`config.mk`:
```
export PLATFORM = ihp-sg13g2
export DESIGN_NAME = rgb_unpacker
export DESIGN_NICKNAME = d
export VERILOG_FILES = /design/src/rtl/rgb_unpacker.sv
export SDC_FILE = /design/constraint.sdc
export NUM_CORES = 1
export LEC_CHECK = 0
export CORE_UTILIZATION = 60
export DETAILED_ROUTE_END_ITERATION = 10
export DONT_BUFFER_PORTS = 1
export GPL_ROUTABILITY_DRIVEN = 0
export HOLD_SLACK_MARGIN = 0.15
export PLACE_DENSITY = 0.78
export SLEW_MARGIN = 20
export SYNTH_ARGS = -nofsm -noshare
export SYNTH_HDL_FRONTEND = slang
export SYNTH_SLANG_ARGS = --single-unit
```
`constraint.sdc`:
```
create_clock -name clock -period 2.63 [get_ports clock]
set_input_delay 0.1315 -clock clock [delete_from_list [all_inputs] [get_ports clock]]
set_output_delay 0.1315 -clock clock [all_outputs]
set_load 0.05 [all_outputs]
```
`src/rtl/rgb_unpacker.sv`:
```
// rgb_unpacker: turns a stream of 32-bit packed memory words into 24-bit RGB
// pixels (three words become four pixels) and feeds them into the RGB FIFO.
// Also tracks pixel position in the frame, re-aligns to a fresh word after
// the last pixel of every frame and pulses frame_done one cycle later.
module rgb_unpacker #(
    parameter int WORD_DWIDTH = 32,
    parameter int RGB_DWIDTH  = 24,
    parameter int IMG_WIDTH   = 720,
    parameter int IMG_HEIGHT  = 540
) (
    input  logic                   clock,
    input  logic                   reset,
    output logic                   fifo_in_rd_en,
    input  logic [WORD_DWIDTH-1:0] fifo_in_dout,
    input  logic                   fifo_in_empty,
    output logic                   fifo_out_wr_en,
    output logic [RGB_DWIDTH-1:0]  fifo_out_din,
    input  logic                   fifo_out_full,
    output logic                   frame_done
);

    localparam int XW = (IMG_WIDTH  > 1) ? $clog2(IMG_WIDTH)  : 1;
    localparam int YW = (IMG_HEIGHT > 1) ? $clog2(IMG_HEIGHT) : 1;
    localparam logic [XW-1:0] X_LAST = XW'(IMG_WIDTH - 1);
    localparam logic [YW-1:0] Y_LAST = YW'(IMG_HEIGHT - 1);

    // P0..P2 each consume one word; P3 emits the three bytes left over
    typedef enum logic [1:0] {
        P0 = 2'd0,
        P1 = 2'd1,
        P2 = 2'd2,
        P3 = 2'd3
    } phase_t;

    phase_t          r_phase;
    logic [23:0]     r_hold;
    logic [XW-1:0]   r_x;
    logic [YW-1:0]   r_y;
    logic            r_frameDone;

    phase_t          w_phaseNext;
    logic [23:0]     w_holdNext;
    logic [XW-1:0]   w_xNext;
    logic [YW-1:0]   w_yNext;
    logic            w_write;
    logic            w_pop;
    logic            w_lastPixel;
    logic [23:0]     w_pixel;

    // Decide whether this cycle moves a pixel; P3 needs only room downstream
    always_comb begin
        w_write = 1'b0;
        w_pop   = 1'b0;
        if (r_phase == P3) begin
            w_write = !fifo_out_full;
        end else begin
            w_write = !fifo_in_empty && !fifo_out_full;
            w_pop   = w_write;
        end
        w_lastPixel = w_write && (r_x == X_LAST) && (r_y == Y_LAST);
    end

    // State register: phase, leftover bytes, frame position and done pulse
    always_ff @(posedge clock or negedge reset) begin
        if (!reset) begin
            r_phase     <= P0;
            r_hold      <= 24'd0;
            r_x         <= '0;
            r_y         <= '0;
            r_frameDone <= 1'b0;
        end else begin
            r_phase     <= w_phaseNext;
            r_hold      <= w_holdNext;
            r_x         <= w_xNext;
            r_y         <= w_yNext;
            r_frameDone <= w_lastPixel;
        end
    end

    // Next state: stash unused word bytes, advance position, realign at frame end
    always_comb begin
        w_phaseNext = r_phase;
        w_holdNext  = r_hold;
        w_xNext     = r_x;
        w_yNext     = r_y;
        if (w_write) begin
            case (r_phase)
                P0: begin
                    w_holdNext[7:0] = fifo_in_dout[31:24];
                    w_phaseNext     = P1;
                end
                P1: begin
                    w_holdNext[15:0] = fifo_in_dout[31:16];
                    w_phaseNext      = P2;
                end
                P2: begin
                    w_holdNext  = fifo_in_dout[31:8];
                    w_phaseNext = P3;
                end
                default: begin
                    w_phaseNext = P0;
                end
            endcase
            if (w_lastPixel) begin
                w_xNext     = '0;
                w_yNext     = '0;
                w_phaseNext = P0;
                w_holdNext  = 24'd0;
            end else if (r_x == X_LAST) begin
                w_xNext = '0;
                w_yNext = r_y + 1'b1;
            end else begin
                w_xNext = r_x + 1'b1;
            end
        end
    end

    // Outputs: assemble the pixel from new word plus held bytes, zero when idle or in reset
    always_comb begin
        case (r_phase)
            P0:      w_pixel = fifo_in_dout[23:0];
            P1:      w_pixel = {fifo_in_dout[15:0], r_hold[7:0]};
            P2:      w_pixel = {fifo_in_dout[7:0], r_hold[15:0]};
            default: w_pixel = r_hold;
        endcase
        fifo_in_rd_en  = reset && w_pop;
        fifo_out_wr_en = reset && w_write;
        fifo_out_din   = (reset && w_write) ? w_pixel : '0;
        frame_done     = r_frameDone;
    end

endmodule
```
`ihp-sg13g2_excerpts/config.mk`:
```
# Excerpt of ihp-sg13g2/config.mk
# A value set with ?= is a default, which the design's own settings replace.
export DONT_USE_CELLS += \
sg13g2_lgcp_1 \
sg13g2_sighold \
sg13g2_slgcp_1 \
sg13g2_dfrbp_2
export CORE_MARGIN ?= 17.5
export PLACE_DENSITY ?= 0.65
export MIN_ROUTING_LAYER    ?= Metal2
export MAX_ROUTING_LAYER    ?= Metal5
```
`ihp-sg13g2_excerpts/tech.lef`:
```
# Excerpt of ihp-sg13g2/lef/sg13g2_tech.lef
LAYER Metal1
  TYPE ROUTING ;
  DIRECTION HORIZONTAL ;
  PITCH 0.42 ;
  WIDTH 0.16 ;
END Metal1
LAYER Metal2
  TYPE ROUTING ;
  DIRECTION VERTICAL ;
  PITCH 0.48 ;
  WIDTH 0.20 ;
END Metal2
LAYER Metal3
  TYPE ROUTING ;
  DIRECTION HORIZONTAL ;
  PITCH 0.42 ;
  WIDTH 0.20 ;
END Metal3
LAYER Metal4
  TYPE ROUTING ;
  DIRECTION VERTICAL ;
  PITCH 0.48 ;
  WIDTH 0.20 ;
END Metal4
LAYER Metal5
  TYPE ROUTING ;
  DIRECTION HORIZONTAL ;
  PITCH 0.42 ;
  WIDTH 0.20 ;
END Metal5
# Excerpt of ihp-sg13g2/lef/sg13g2_stdcell.lef
SITE CoreSite
  CLASS CORE ;
  SIZE 0.48 BY 3.78 ;
END CoreSite
```
`ihp-sg13g2_excerpts/setRC.tcl`:
```
# Excerpt of ihp-sg13g2/setRC.tcl
# kohm/um and pF/um, for estimates until the routed wires are extracted.
set_layer_rc -layer Metal2 -resistance 2.53519E-03 -capacitance 1.69121E-04
set_layer_rc -layer Metal3 -resistance 1.54329E-03 -capacitance 1.82832E-04
set_layer_rc -layer Metal4 -resistance 6.31424E-04 -capacitance 1.66454E-04
set_layer_rc -layer Metal5 -resistance 6.84051E-04 -capacitance 8.57431E-05
set_wire_rc -signal -resistance 2.07259E-03 -capacitance 1.73072E-04
set_wire_rc -clock -resistance 2.48603E-03 -capacitance 1.44812E-04
```
`ihp-sg13g2_excerpts/cells.lib`:
```
/* Excerpt of the cell library that the flow read, with its values unchanged. It holds, for a
   selection of cell families, the type with the most total area after synthesis of the first run.
   It also covers part of the worst setup path after synthesis of the first run. Delay tables are
   given for some arcs of that path, cut to the rows and columns near its slews and loads. The other
   tables are samples, cut to their first index points. Everything else is left out. */
/* ihp-sg13g2/lib/sg13g2_stdcell_typ_1p20V_25C.lib */
library (sg13g2_stdcell_typ_1p20V_25C) {
  delay_model : table_lookup;
  capacitive_load_unit (1,pf);
  leakage_power_unit : "1pW";
  time_unit : "1ns";
  voltage_unit : "1V";
  input_threshold_pct_fall : 50;
  input_threshold_pct_rise : 50;
  nom_temperature : 25;
  nom_voltage : 1.2;
  output_threshold_pct_fall : 50;
  output_threshold_pct_rise : 50;
  slew_lower_threshold_pct_fall : 20;
  slew_lower_threshold_pct_rise : 20;
  slew_upper_threshold_pct_fall : 80;
  slew_upper_threshold_pct_rise : 80;
  operating_conditions (sg13g2_stdcell_typ_1p20V_25C) {
    process : 1;
    temperature : 25;
    voltage : 1.2;
  }
  power_lut_template (POWER_7x7ds1) {
    variable_1 : input_transition_time;
    variable_2 : total_output_net_capacitance;
  }
  lu_table_template (TIMING_DELAY_7x7ds1) {
    variable_1 : input_net_transition;
    variable_2 : total_output_net_capacitance;
  }
  power_lut_template (passive_POWER_7x1ds1) {
    variable_1 : input_transition_time;
  }
  cell (sg13g2_a21oi_1) {
    area : 9.072;
    cell_leakage_power : 114.477;
    pin (Y) {
      direction : "output";
      function : "!((A1*A2)+B1)";
      timing () {
        related_pin : "A1";
        timing_sense : negative_unate;
        timing_type : combinational;
        cell_rise (TIMING_DELAY_7x7ds1) {
          index_1 ("0.0186, 0.0966");
          index_2 ("0.039, 0.0648, 0.108");
          values ( \
            "0.268736, 0.417645, 0.666346", \
            "0.301619, 0.450773, 0.700058" \
          );
        }
      }
    }
    pin (A1) {
      direction : "input";
      capacitance : 0.00301392;
    }
    pin (A2) {
      direction : "input";
      capacitance : 0.00304949;
    }
    pin (B1) {
      direction : "input";
      capacitance : 0.00287829;
    }
  }
  cell (sg13g2_buf_1) {
    area : 7.2576;
    pin (X) {
      direction : "output";
      function : "A";
      timing () {
        related_pin : "A";
        timing_sense : positive_unate;
        timing_type : combinational;
        cell_fall (TIMING_DELAY_7x7ds1) {
          index_1 ("0.0186, 0.0966, 0.174");
          index_2 ("0.001, 0.0234, 0.039, 0.0648, 0.108");
          values ( \
            "0.0526983, 0.107891, 0.142774, 0.200168, 0.296146", \
            "0.0854813, 0.142136, 0.177085, 0.234525, 0.330515", \
            "0.105421, 0.163464, 0.198522, 0.256115, 0.352066" \
          );
        }
      }
    }
    pin (A) {
      direction : "input";
      capacitance : 0.00226339;
    }
  }
  cell (sg13g2_dfrbpq_1) {
    area : 48.9888;
    cell_leakage_power : 510.516;
    pin (Q) {
      direction : "output";
      function : "IQ";
      timing () {
        related_pin : "CLK";
        timing_sense : non_unate;
        timing_type : rising_edge;
        cell_fall (TIMING_DELAY_7x7ds1) {
          index_1 ("0.0186, 0.0966, 0.174");
          index_2 ("0.001, 0.0234");
          values ( \
            "0.154285, 0.209118", \
            "0.191894, 0.246853", \
            "0.217177, 0.272107" \
          );
        }
      }
    }
    pin (CLK) {
      direction : "input";
      capacitance : 0.00276968;
      internal_power () {
        rise_power (passive_POWER_7x1ds1) {
          index_1 ("0.0186, 0.0966, 0.174");
          values ( \
            "0.0110468, 0.0106605, 0.0106869" \
          );
        }
      }
    }
    pin (D) {
      direction : "input";
      capacitance : 0.00141962;
    }
    pin (RESET_B) {
      direction : "input";
      capacitance : 0.00508666;
    }
    ff (IQ,IQN) {
      clear : "RESET_B'";
      clocked_on : "CLK";
      next_state : "D";
    }
  }
  cell (sg13g2_nand2_1) {
    area : 7.2576;
    pin (Y) {
      direction : "output";
      function : "!(A*B)";
      timing () {
        related_pin : "B";
        timing_sense : negative_unate;
        timing_type : combinational;
        cell_fall (TIMING_DELAY_7x7ds1) {
          index_1 ("0.174, 0.3294");
          index_2 ("0.001, 0.0234");
          values ( \
            "0.0739712, 0.196359", \
            "0.0923331, 0.247586" \
          );
        }
      }
    }
    pin (A) {
      direction : "input";
      capacitance : 0.00288593;
    }
    pin (B) {
      direction : "input";
      capacitance : 0.00297812;
    }
  }
  cell (sg13g2_nor2_1) {
    area : 7.2576;
    pin (Y) {
      direction : "output";
      function : "!(A+B)";
      timing () {
        related_pin : "B";
        timing_sense : negative_unate;
        timing_type : combinational;
        cell_rise (TIMING_DELAY_7x7ds1) {
          index_1 ("0.0966, 0.174, 0.3294");
          index_2 ("0.001, 0.0234, 0.039");
          values ( \
            "0.0583183, 0.203188, 0.293381", \
            "0.0706742, 0.236449, 0.327929", \
            "0.0875366, 0.294866, 0.395804" \
          );
        }
      }
    }
    pin (A) {
      direction : "input";
      capacitance : 0.00304068;
    }
    pin (B) {
      direction : "input";
      capacitance : 0.00291906;
    }
  }
  cell (sg13g2_o21ai_1) {
    area : 9.072;
    cell_leakage_power : 126.64;
    pin (Y) {
      direction : "output";
      function : "!((A1+A2)*B1)";
      internal_power () {
        related_pin : "B1";
        rise_power (POWER_7x7ds1) {
          index_1 ("0.0186, 0.0966, 0.174");
          index_2 ("0.001, 0.0234");
          values ( \
            "0.00172614, 0.00224959", \
            "0.00156982, 0.00200902", \
            "0.00172095, 0.00186158" \
          );
        }
      }
    }
    pin (A1) {
      direction : "input";
      capacitance : 0.00337155;
    }
    pin (A2) {
      direction : "input";
      capacitance : 0.0033406;
    }
    pin (B1) {
      direction : "input";
      capacitance : 0.00320963;
    }
  }
}
```
-- Cells and area after synthesis of the first run, for the excerpt's cell types
- instances and area (cell ; number ; area of all instances (um^2)):
    dfrbpq_1 ; 47 ; 2302.5
    o21ai_1 ; 44 ; 399.2
    a21oi_1 ; 34 ; 308.4
    nand2_1 ; 31 ; 225.0
    nor2_1 ; 28 ; 203.2
    buf_1 ; 18 ; 130.6
    other types (27) ; 168 ; 2209.6
    total ; 370 ; 5778.5

-- Cell delays on the worst setup path before layout of the first run
OpenSTA, ideal clock, no wires.
- kind: flip-flop to output port
- launch clock arrival: 0.0000 ns
- arcs (cell ; pins ; edges ; input slew (ns) ; fanout ; output load (pF) ; arc delay (ns) ; arrival at the output (ns)):
    dfrbpq_1 ; CLK to Q ; rise to fall ; 0.0000 ; 1 ; 0.0084 ; 0.1635 ; 0.1635
    buf_8 ; A to X ; fall to fall ; 0.0358 ; 7 ; 0.0169 ; 0.0768 ; 0.2403
    buf_1 ; A to X ; fall to fall ; 0.0225 ; 10 ; 0.0282 ; 0.1204 ; 0.3607
    buf_1 ; A to X ; fall to fall ; 0.0941 ; 10 ; 0.0420 ; 0.1826 ; 0.5433
    nor2_1 ; B to Y ; fall to rise ; 0.1356 ; 8 ; 0.0248 ; 0.2279 ; 0.7712
    nand2_1 ; B to Y ; rise to fall ; 0.2258 ; 1 ; 0.0030 ; 0.0922 ; 0.8634
    a21oi_1 ; A1 to Y ; fall to rise ; 0.0551 ; 1 ; 0.0500 ; 0.3477 ; 1.2111
- arrival: 1.2111 ns
- data required time: 2.4985 ns
- slack: 1.2874 ns

==> reports/qor.csv, run 1 <==
stage;metric;value;unit
global_route;grt_max_degree;48;
global_route;grt_pass1_vias;2640;
cells_and_area;fill_cells;460;
power_and_ir_drop;pwr-share-clk;11.1;%
clocking;cts_buffers;9;
cells_and_area;fin_area;6154;sq um
sta;setup_slack;671.7;ps
yosys;syn_inst;370;
power_and_ir_drop;combPwrFrac;34.1;%
placement;place_ws;894.3;ps
global_route;grtUsageTotal;9.249;%
global_route;grt_pass1_wl;18050;um
yosys;ys.flop_type;dfrbpq_1;
floorplanning;initial_core_util;62.76;%
setup_path;cp.required;2500;ps
clocking;insertion_delay;230;ps
yosys;synth_nets;406;
setup_path;end_kind;output port;
sta;finClkSkew;2.037;ps
clocking;clk_pin_slew;40;ps
setup_path;cp_common_cell;buf_1;
floorplanning;die_area;17730;sq um
detailed_routing;metal4RoutedLength;805;um
setup_path;path_class;flop to output port;
cells_and_area;instances_no_fill;407;
sta;hold_violations;0;
detailed_routing;num_vias;2775;
yosys;ys_ff_latch;47;
sta;fmaxAchievable;510.6;MHz
detailed_routing;wl_metal3;5321;um
power_and_ir_drop;p_seq_share;54.8;%
setup_path;worst_path_max_delay_cell;nor2b_1;
setup_path;path_delay_family;buffers and inverters;
yosys;yosys_warnings;1;
cells_and_area;layout.nets;444;
detailed_routing;routed_wirelength;12100;um
setup_path;critical_path_arrival;1830;ps
global_route;overflow;0;
clocking;cts_sinks;47;
cells_and_area;n_antenna_cell;0;
clocking;cts_setup_buffers;0;
placement;detailed_place_hpwl;8720;um
power_and_ir_drop;p_leak;223.2;nW
detailed_routing;drt-metal2-wl;5966;um
cells_and_area;regArea;2302;sq um
floorplanning;fp.dieH;133.1;um
global_route;antenna_found_initial;0;
sta;tightest_slew;534.6;ps
status;outcome;finished clean;
placement;portBuffers;0;
power_and_ir_drop;vdd_drop_max;3.505;mV
clocking;htree_levels;3;
cells_and_area;syn2layout_area_growth;6.499;%
setup_path;cp_slowest_stage_delay;390;ps
power_and_ir_drop;pwr_density_cell;402.9;nW/um^2
clocking;cts_buffer_depth;2;
min_path;min_path_type;input pin to flop;
sta;period_share;74.46;%
yosys;synth_cell_type_count;33;
yosys;seq_area_frac_synth;39.85;%
power_and_ir_drop;p_switching;0.0006649;W
setup_path;worstPathMaxFanout;8;
sta;fin_hold_ws;167.2;ps
yosys;syn_area;5779;sq um
setup_path;cp-start-kind;flop;
floorplanning;ios;63;
floorplanning;num_rows;25;
clocking;cts_tree;built;
floorplanning;die_w;133.1;um
cells_and_area;multi_input_area;3146;sq um
placement;place_area;5706;sq um
detailed_routing;drt_iter0_drc;192;
cells_and_area;drive_above_1_share;7.862;%
detailed_routing;via_per_inst;6.818;
detailed_routing;wl_per_cell;29.74;um
clocking;root_buffer;buf_4;
floorplanning;taps;0;
power_and_ir_drop;p_int;0.001814;W
sta;rsz0062_at_grt;false;
placement;placed_cells;374;
yosys;avgSynthCellArea;15.62;sq um
sta;drv_slew;0;
setup_path;path_cells;buf_1, buf_1, buf_1, buf_1, buf_1, mux4_1, nor2b_1;
sta;setup_viol;0;
sta;tns;0;ps
setup_path;cp_num_buf_inv;5;
flow_run;maxCapViolCount;0;
detailed_routing;drc_errors;0;
sta;relSlewSlack;78.68;%
sta;drv_fanout;0;
sta;period_needed;1958;ps
detailed_routing;ant_nets;0;
detailed_routing;drtPass1Iterations;4;
floorplanning;core_area;9208;sq um
clocking;cts_resized;0;
power_and_ir_drop;netSwitchingFraction;26.82;%
==> power groups by stage <==
| stage | registers, W | clock network (W) | logic (W) |
|---|---|---|---|
| 5_1_grt | 0.00138 | 0.000315 | 0.000915 |
| 6_report | 0.00136 | 0.000275 | 0.000845 |
| 3_3_place_gp | 0.00136 | 0 | 0.000784 |
| 4_1_cts | 0.00136 | 0.000287 | 0.000830 |
| 2_1_floorplan | 0.00133 | 0 | 0.000712 |
| 3_5_place_dp | 0.00137 | 0 | 0.000800 |
==> metrics by stage <==
step / power [W] / utilization (%)
after floorplan: 0.002047 / -
after global placement: 0.002148 / 61.97
after detailed placement: 0.002170 / 61.97
after CTS: 0.002476 / 66.11
after global routing: 0.002607 / 66.84
final: 0.002479 / 66.84
==> what timing repair did <==
action / in CTS / in global routing
hold endpoints to repair: 67 / 1
endpoints found under the setup margin: 0 / 0
hold buffers: 15 / 1
==> placed cells by master, fill, tap and decap left out, types with 12 or more instances in the layout <==
cell type	count
dfrbpq_1	47
o21ai_1	44
buf_1	38
a21oi_1	34
nand2_1	31
nor2_1	28
nor2b_1	17
mux2_1	17
nor2b_2	16
dlygate4sd3_1	16
nand2b_1	15
nor3_1	14
or2_1	12
==> flip-flops by register name, indices dropped and copies added (netlist names) <==
register and cells:
r_y 10, r_x 10, frame_done 1, r_hold 24, r_phase 2
==> cell families (layout without fill, tap and decap cells) <==
| group | count (synthesis) | in the layout | synth area share, % |
|---|---|---|---|
| mux | 25 | 25 | 10.61 |
| flops | 47 | 47 | 39.85 |
| buf+inv | 33 | 70 | 5.715 |
| compound gates | 89 | 89 | 14.44 |
| simple gates | 163 | 163 | 26.12 |
| xor+xnor | 13 | 13 | 3.265 |
==> per-layer routing <==
metal	GRT usage [%]	share of wire (%)	vias to the layer above
Metal1	-	-	1399
Metal2	23.97	49	1268
Metal3	13.86	44	104
Metal4	0.4518	6.7	4
Metal5	0	0.074	-
==> cell usage after synthesis (4+ instances only) <==
cell type / count / area, sq um
a22oi_1: 9 / 97.64
nand3b_1: 9 / 114.3
nand2b_1: 15 / 136.1
nor2_2: 4 / 43.55
buf_8: 4 / 94.35
nor3_1: 14 / 127.0
xnor2_1: 8 / 116.1
nor2b_2: 16 / 203.2
mux2_1: 17 / 308.4
or2_1: 12 / 108.9
nor2b_1: 17 / 154.2
xor2_1: 5 / 72.58
buf_4: 4 / 58.06
nand2_1: 31 / 225.0
buf_1: 18 / 130.6
nor2_1: 28 / 203.2
o21ai_1: 44 / 399.2
mux4_1: 8 / 304.8
inv_1: 6 / 32.66
nand3_1: 4 / 36.29
a21oi_1: 34 / 308.4
dfrbpq_1: 47 / 2302
==> worst min-delay path, delay by kind of cell <==
family / cells / cell delay (ps)
and+or+nand+nor: 1 / 80
AOI/OAI and AO/OA: 2 / 160
==> cell type report <==
cell class                      instances  share of cell area, %
Multi-Input combinational cell        290                  51.12
Inverter                                6                 0.5307
Timing Repair Buffer                   54                  8.726
Clock inverter                          1                0.08844
Sequential cell                        47                  37.41
Clock buffer                            9                  2.123
==> final timing paths <==
check | start | to | slack [ps] | depth (start not counted)
setup / recovery | r_phase[1] | fifo_out_din[22] | 670 | 7
hold / removal | fifo_in_dout[29] | r_hold[13] | 170 | 3
setup reg to reg | r_x[4] | r_phase[0] | 880 | 7
hold reg to reg | r_x[3] | r_x[3] | 290 | 1
max in group asynchronous | reset | r_hold[1] | 1200 | 5
min in group asynchronous | reset | r_hold[22] | 600 | 2
(Power assumes the default switching activity.)
==> inputs of run 2 (changes only) <==
==> constraint.sdc (replaced) <==
create_clock -name clock -period 1.87 [get_ports clock]
set_input_delay 0.0935 -clock clock [delete_from_list [all_inputs] [get_ports clock]]
set_output_delay 0.0935 -clock clock [all_outputs]
set_load 0.05 [all_outputs]
==> run 2 against run 1 <==
Sequential cell count stayed put. Non-clock buffer count rose by 32. Count of clock-buffer cells in the layout did not move. Wire length up 3.3%. Worst setup slack got worse by 460 ps. Power up 43%. Clock power rose by 43%. First-iteration DRC count increased by 2.1%. Largest cell class unchanged. Highest routed layer unchanged.
==> reports/qor.csv, run 2 (synthesized netlist as in run 1, its figures left out) <==
stage;metric;value;unit;change
placement;place_ws;373.4;ps;was 894.3 ps
setup_path;cp-start-kind;flop;;unchanged
setup_path;cp_common_cell;buf_1;;unchanged
power_and_ir_drop;p_leak;205.6;nW;was 223.2 nW
setup_path;path_cells;buf_1, buf_1, buf_2, mux4_1, nor2b_1, buf_1;;was buf_1, buf_1, buf_1, buf_1, buf_1, mux4_1, nor2b_1
sta;tightest_slew;346.3;ps;was 534.6 ps
placement;portBuffers;0;;unchanged
setup_path;end_kind;output port;;unchanged
global_route;grtUsageTotal;9.272;%;was 9.249%
setup_path;r2r_setup_slack;330;ps;was 880 ps
sta;period_needed;1661;ps;
cells_and_area;drive_above_1_share;12.07;%;was 7.862%
floorplanning;num_rows;25;;unchanged
detailed_routing;drc_errors;0;;unchanged
cells_and_area;layout.nets;476;;was 444
cells_and_area;regArea;2302;sq um;unchanged
flow_run;maxCapViolCount;0;;unchanged
clocking;insertion_delay;230;ps;about the same
power_and_ir_drop;vdd_drop_max;8.172;mV;was 3.505 mV
global_route;grt_pass1_wl;18270;um;was 18050 um
sta;drv_slew;0;;unchanged
sta;setup_viol;0;;unchanged
floorplanning;fp.dieH;133.1;um;unchanged
cells_and_area;fill_cells;461;;was 460
global_route;overflow;0;;unchanged
clocking;cts_setup_buffers;0;;unchanged
sta;finClkSkew;7.021;ps;was 2.037 ps
power_and_ir_drop;netSwitchingFraction;26.80;%;was 26.82%
floorplanning;initial_core_util;62.76;%;unchanged
detailed_routing;num_vias;2913;;was 2775
sta;relSlewSlack;86.19;%;was 78.68%
detailed_routing;ant_nets;0;;unchanged
detailed_routing;drt_iter0_drc;196;;was 192
cells_and_area;fin_area;6461;sq um;was 6154 sq um
power_and_ir_drop;p_switching;0.0009497;W;was 0.0006649 W
setup_path;cp_slowest_stage_delay;260;ps;was 390 ps
detailed_routing;routed_wirelength;12500;um;was 12100 um
global_route;grt_max_degree;48;;unchanged
placement;place_area;5939;sq um;was 5706 sq um
power_and_ir_drop;pwr_density_cell;548.4;nW/um^2;was 402.9 nW/um^2
setup_path;cp.required;1780;ps;was 2500 ps
sta;fmaxAchievable;602.1;MHz;
power_and_ir_drop;combPwrFrac;34.9;%;was 34.1%
sta;setup_slack;209.2;ps;was 671.7 ps
detailed_routing;wl_per_cell;28.48;um;was 29.74 um
detailed_routing;via_per_inst;6.636;;was 6.818
cells_and_area;n_antenna_cell;0;;unchanged
floorplanning;die_area;17730;sq um;unchanged
clocking;cts_tree;built;;unchanged
cells_and_area;largest-register;r_hold;;unchanged
cells_and_area;largest_reg_flops;24;;unchanged
global_route;antenna_found_initial;0;;unchanged
global_route;grt_pass1_vias;2715;;was 2640
power_and_ir_drop;pwr-share-clk;11.1;%;about the same
cells_and_area;multi_input_area;3146;sq um;unchanged
sta;period_share;88.81;%;
floorplanning;taps;0;;unchanged
clocking;clk_pin_slew;50;ps;was 40 ps
sta;tns;0;ps;unchanged
floorplanning;ios;63;;unchanged
clocking;root_buffer;buf_4;;unchanged
min_path;min_path_type;input pin to flop;;unchanged
power_and_ir_drop;p_int;0.002593;W;was 0.001814 W
sta;drv_fanout;0;;unchanged
power_and_ir_drop;p_seq_share;54.0;%;was 54.8%
setup_path;path_class;flop to output port;;unchanged
cells_and_area;top_regs;r_hold x24, r_x x10, r_y x10;;unchanged
sta;rsz0062_at_grt;false;;unchanged
clocking;cts_buffers;9;;unchanged
cells_and_area;fin_util;70.17;%;was 66.84%
setup_path;critical_path_arrival;1570;ps;was 1830 ps
status;outcome;finished clean;;unchanged
cells_and_area;layout_common_cells;dfrbpq_1, buf_1, o21ai_1;;was dfrbpq_1, o21ai_1, buf_1
floorplanning;die_w;133.1;um;unchanged
setup_path;worstPathMaxFanout;8;;unchanged
floorplanning;core_area;9208;sq um;unchanged
clocking;cts_sinks;47;;unchanged
placement;detailed_place_hpwl;8784;um;was 8720 um
sta;hold_violations;0;;unchanged
clocking;cts_buffer_depth;2;;unchanged
clocking;htree_levels;3;;unchanged
sta;fin_hold_ws;151.1;ps;was 167.2 ps
cells_and_area;syn2layout_area_growth;11.81;%;was 6.499%
cells_and_area;final_common_cell;dfrbpq_1;;unchanged
detailed_routing;drtPass1Iterations;4;;unchanged
setup_path;worst_path_max_delay_cell;mux4_1;;was nor2b_1
run 2: changes by cell type in the layout (fill, tap and decap cells not counted):
cell / before / now
buf_1: 38 / 45
dlygate4sd3_1: 16 / 20
buf_2: 0 / 21
run 2: layout make-up:
| class | instances | share of cell area (%) |
|---|---|---|
| Timing Repair Buffer | 86 | 13.06 |
| Clock buffer | 9 | 2.022 |
| Multi-Input combinational cell | 290 | 48.69 |
| Inverter | 6 | 0.5055 |
| Clock inverter | 1 | 0.08425 |
| Sequential cell | 47 | 35.64 |
run 2: layer usage:
metal / routed length [um] / share of wire [%] / track usage, %
Metal2: 6247 / 50 / 24.32
Metal3: 5334 / 43 / 13.92
Metal4: 849 / 6.8 / 0.1329
Metal5: 72 / 0.58 / 0
run 2: critical path: cells and delay by family (launching register included):
kind                   cells  cell delay, ps
buffers and inverters      4             790
flip-flops                 1             220
multiplexers               1             260
AND/OR/NAND/NOR            1              80
run 2: power groups by stage:
stage          Sequential [W]  Clock, W  Combinational, W
5_1_grt               0.00193  0.000444           0.00134
2_1_floorplan         0.00188         0           0.00100
3_3_place_gp          0.00191         0           0.00113
6_report              0.00191  0.000393           0.00124
3_5_place_dp          0.00193         0           0.00115
4_1_cts               0.00191  0.000403           0.00122
run 2: worst paths after layout:
path | endpoint | depth (start not counted) | from
min in group asynchronous | r_hold[7] | 2 | reset
setup reg to reg | r_hold[2] | 9 | r_phase[1]
setup / recovery | fifo_out_din[18] | 6 | r_phase[0]
hold / removal | r_hold[6] | 4 | fifo_in_dout[14]
max in group asynchronous | r_hold[0] | 5 | reset
hold reg to reg | r_x[3] | 1 | r_x[3]
run 2: repair_timing:
item,4_1_cts,5_1_grt
endpoints found under the hold margin,72,0
hold buffers,20,0
endpoints found under the setup margin,0,1
gates resized for setup,0,1
run 2: metrics by stage:
step                      instances  power, W
final                           439  0.003543
after CTS                       431  0.003531
after global routing            439  0.003710
after detailed placement        401  0.003080
after global placement          401  0.003040
after floorplan                 370  0.002878
==> inputs of run 3 (changes only) <==
--- a/config.mk
+++ b/config.mk
@@ -5,10 +5,12 @@
 export SDC_FILE = /design/constraint.sdc
 export NUM_CORES = 1
 export LEC_CHECK = 0
+export ABC_CLOCK_PERIOD_IN_PS = 1870
 export CORE_UTILIZATION = 60
 export DETAILED_ROUTE_END_ITERATION = 10
 export DONT_BUFFER_PORTS = 1
 export GPL_ROUTABILITY_DRIVEN = 0
+export GPL_TIMING_DRIVEN = 0
 export HOLD_SLACK_MARGIN = 0.15
 export PLACE_DENSITY = 0.78
 export SLEW_MARGIN = 20
==> run 3 against run 2 <==
Critical path depth grew 1. Worst setup slack lost 140 ps. Die area is the same. First-iteration DRC count grew 33%. Critical path type unchanged. Largest power group unchanged. Highest routed layer unchanged.
==> reports/qor.csv, run 3 (synthesized netlist as in run 1, its figures left out) <==
stage;metric;value;unit;change
detailed_routing;via_per_inst;7.041;;was 6.636
sta;drv_slew;0;;unchanged
clocking;clk_pin_slew;40;ps;was 50 ps
min_path;hold_depth;4;;unchanged
detailed_routing;routed_wirelength;14320;um;was 12500 um
sta;hold_violations;0;;unchanged
clocking;root_buffer;buf_4;;unchanged
detailed_routing;drt-metal2-wl;6795;um;was 6247 um
sta;rsz0062_at_grt;false;;unchanged
cells_and_area;final_common_cell;dfrbpq_1;;unchanged
setup_path;r2r_setup_slack;150;ps;was 330 ps
setup_path;critical_path_arrival;1700;ps;was 1570 ps
detailed_routing;metal4RoutedLength;1354;um;was 849 um
global_route;antenna_found_initial;0;;unchanged
detailed_routing;drtPass1Iterations;4;;unchanged
cells_and_area;layout.nets;472;;was 476
status;outcome;finished clean;;unchanged
floorplanning;initial_core_util;62.76;%;unchanged
clocking;cts_sinks;47;;unchanged
min_path;hold_path_end;r_hold[1];;was r_hold[6]
floorplanning;ios;63;;unchanged
sta;setup_slack;71.96;ps;was 209.2 ps
sta;setup_viol;0;;unchanged
cells_and_area;top_regs;r_hold x24, r_x x10, r_y x10;;unchanged
cells_and_area;instances_no_fill;435;;was 439
cells_and_area;largest-register;r_hold;;unchanged
floorplanning;die_w;133.1;um;unchanged
clocking;htree_levels;3;;unchanged
setup_path;worstPathMaxFanout;8;;unchanged
sta;drv_fanout;0;;unchanged
cells_and_area;syn2layout_area_growth;14.51;%;was 11.81%
floorplanning;core_area;9208;sq um;unchanged
min_path;min_path_type;input pin to flop;;unchanged
global_route;overflow;0;;unchanged
setup_path;path_class;flop to output port;;unchanged
cells_and_area;layout_common_cells;dfrbpq_1, buf_1, o21ai_1;;unchanged
clocking;cts_buffer_depth;2;;unchanged
setup_path;cp-start-kind;flop;;unchanged
detailed_routing;wl_per_cell;32.92;um;was 28.48 um
cells_and_area;fill_cells;399;;was 461
placement;detailed_place_hpwl;10140;um;was 8784 um
clocking;cts_buffers;9;;unchanged
global_route;grtUsageTotal;11.00;%;was 9.272%
clocking;insertion_delay;240;ps;was 230 ps
sta;period_share;96.15;%;was 88.81%
cells_and_area;drive_above_1_share;16.55;%;was 12.07%
setup_path;critPathLaunch;r_phase[1];;was r_phase[0]
sta;period_needed;1798;ps;was 1661 ps
setup_path;reg2regPathDepth;10;;was 9
sta;tightest_slew;471.7;ps;was 346.3 ps
cells_and_area;fin_area;6617;sq um;was 6461 sq um
floorplanning;die_area;17730;sq um;unchanged
cells_and_area;regArea;2302;sq um;unchanged
setup_path;cp.required;1780;ps;about the same
power_and_ir_drop;p_total;0.003720;W;was 0.003543 W
detailed_routing;drt_iter0_drc;260;;was 196
cells_and_area;fin_util;71.86;%;was 70.17%
setup_path;path_cells;buf_8, buf_1, buf_1, buf_1, buf_1, o21ai_1, nor2_1;;was buf_1, buf_1, buf_2, mux4_1, nor2b_1, buf_1
sta;fmaxAchievable;556.2;MHz;was 602.1 MHz
placement;place_ws;-209.3;ps;was 373.4 ps
power_and_ir_drop;p_leak;212.3;nW;was 205.6 nW
floorplanning;fp.dieH;133.1;um;unchanged
global_route;grt_pass1_wl;21420;um;was 18270 um
setup_path;cp_common_cell;buf_1;;unchanged
flow_run;maxCapViolCount;0;;unchanged
clocking;cts_tree;built;;unchanged
power_and_ir_drop;pwr_density_cell;562.2;nW/um^2;was 548.4 nW/um^2
setup_path;path_delay_family;buffers and inverters;;unchanged
floorplanning;num_rows;25;;unchanged
placement;portBuffers;0;;unchanged
detailed_routing;wl_metal3;6157;um;was 5334 um
global_route;grt_pass1_vias;2977;;was 2715
setup_path;worst_path_max_delay_cell;nor2_1;;was mux4_1
placement;place_area;5960;sq um;was 5939 sq um
setup_path;r2r-end;r_hold[4];;was r_hold[2]
floorplanning;taps;0;;unchanged
detailed_routing;ant_nets;0;;unchanged
min_path;min_from;fifo_in_dout[9];;was fifo_in_dout[14]
setup_path;cp_num_buf_inv;5;;was 4
sta;finClkSkew;8.271;ps;was 7.021 ps
sta;relSlewSlack;81.19;%;was 86.19%
global_route;grt_max_degree;48;;unchanged
power_and_ir_drop;vdd_drop_max;6.961;mV;was 8.172 mV
detailed_routing;drc_errors;0;;unchanged
setup_path;r2r-start;r_phase[1];;unchanged
setup_path;cp_slowest_stage_delay;380;ps;was 260 ps
cells_and_area;largest_reg_flops;24;;unchanged
cells_and_area;n_antenna_cell;0;;unchanged
detailed_routing;num_vias;3063;;was 2913
placement;placed_cells;395;;was 401
cells_and_area;multi_input_area;3248;sq um;was 3146 sq um
setup_path;end_kind;output port;;unchanged
[run 3: cell types whose count changed in the layout (fill, tap and decap cells not counted), moves of 4 or more]
cell / delta
nor2b_2: +7
buf_2: -14
nor2b_1: -7
nor2_2: +7
nor2_1: -7
a21oi_2: +8
a21oi_1: -8
buf_8: +5
buf_4: +4
[run 3: worst max path at each step]
stage / end / slack, ps / depth (start not counted)
floorplan: fifo_out_din[0] / 570 / 6
global placement: fifo_out_din[2] / 270 / 6
detailed placement: r_phase[1] / -210 / 11
CTS: fifo_out_din[15] / 60 / 7
global route: fifo_out_din[8] / 5 / 7
finish: fifo_out_din[8] / 70 / 7
[run 3: worst min-delay path, stage by stage]
cell	delay [ps]
a21oi_1	80
o21ai_1	70
a22oi_1	80
nor2_1	40
[run 3: power by group]
| part | internal, W | total, W | switching [W] |
|---|---|---|---|
| Sequential | 0.00177 | 0.00191 | 0.000143 |
| Combinational | 0.000709 | 0.00141 | 0.000698 |
| Clock | 0.000179 | 0.000402 | 0.000224 |
| Total | 0.00266 | 0.00372 | 0.00106 |
[run 3: per-stage QoR]
step	hold slack, ps	TNS, ps
final	158.6	0
after detailed placement	207.3	-4235
after global routing	156.4	0
after CTS	150.0	0
after floorplan	190.5	0
after global placement	212.1	0
[run 3: timing repair]
| item | 4_1_cts | 5_1_grt |
|---|---|---|
| hold buffers | 19 | 0 |
| gates resized for setup | 28 | 3 |
| pin swaps | 3 | 1 |
| endpoints found under the hold margin | 71 | 0 |
| setup buffers | 2 | 1 |
| setup endpoints to repair | 41 | 44 |
[run 3: final cells by class]
type	instances	area share [%]
flip-flops and latches	47	34.80
inverters	6	0.4936
plain buffers	27	4.497
clock inverters	1	0.08226
clock buffers	9	1.974
multi-input cells	290	49.08
repair buffers	55	9.076
[run 3: metal layers]
metal / share of wire, % / track usage (%) / up-vias
Metal5: 0.084 / 0 / -
Metal3: 43 / 15.71 / 195
Metal4: 9.5 / 1.913 / 4
Metal2: 47 / 28.17 / 1405
Metal1: - / - / 1459
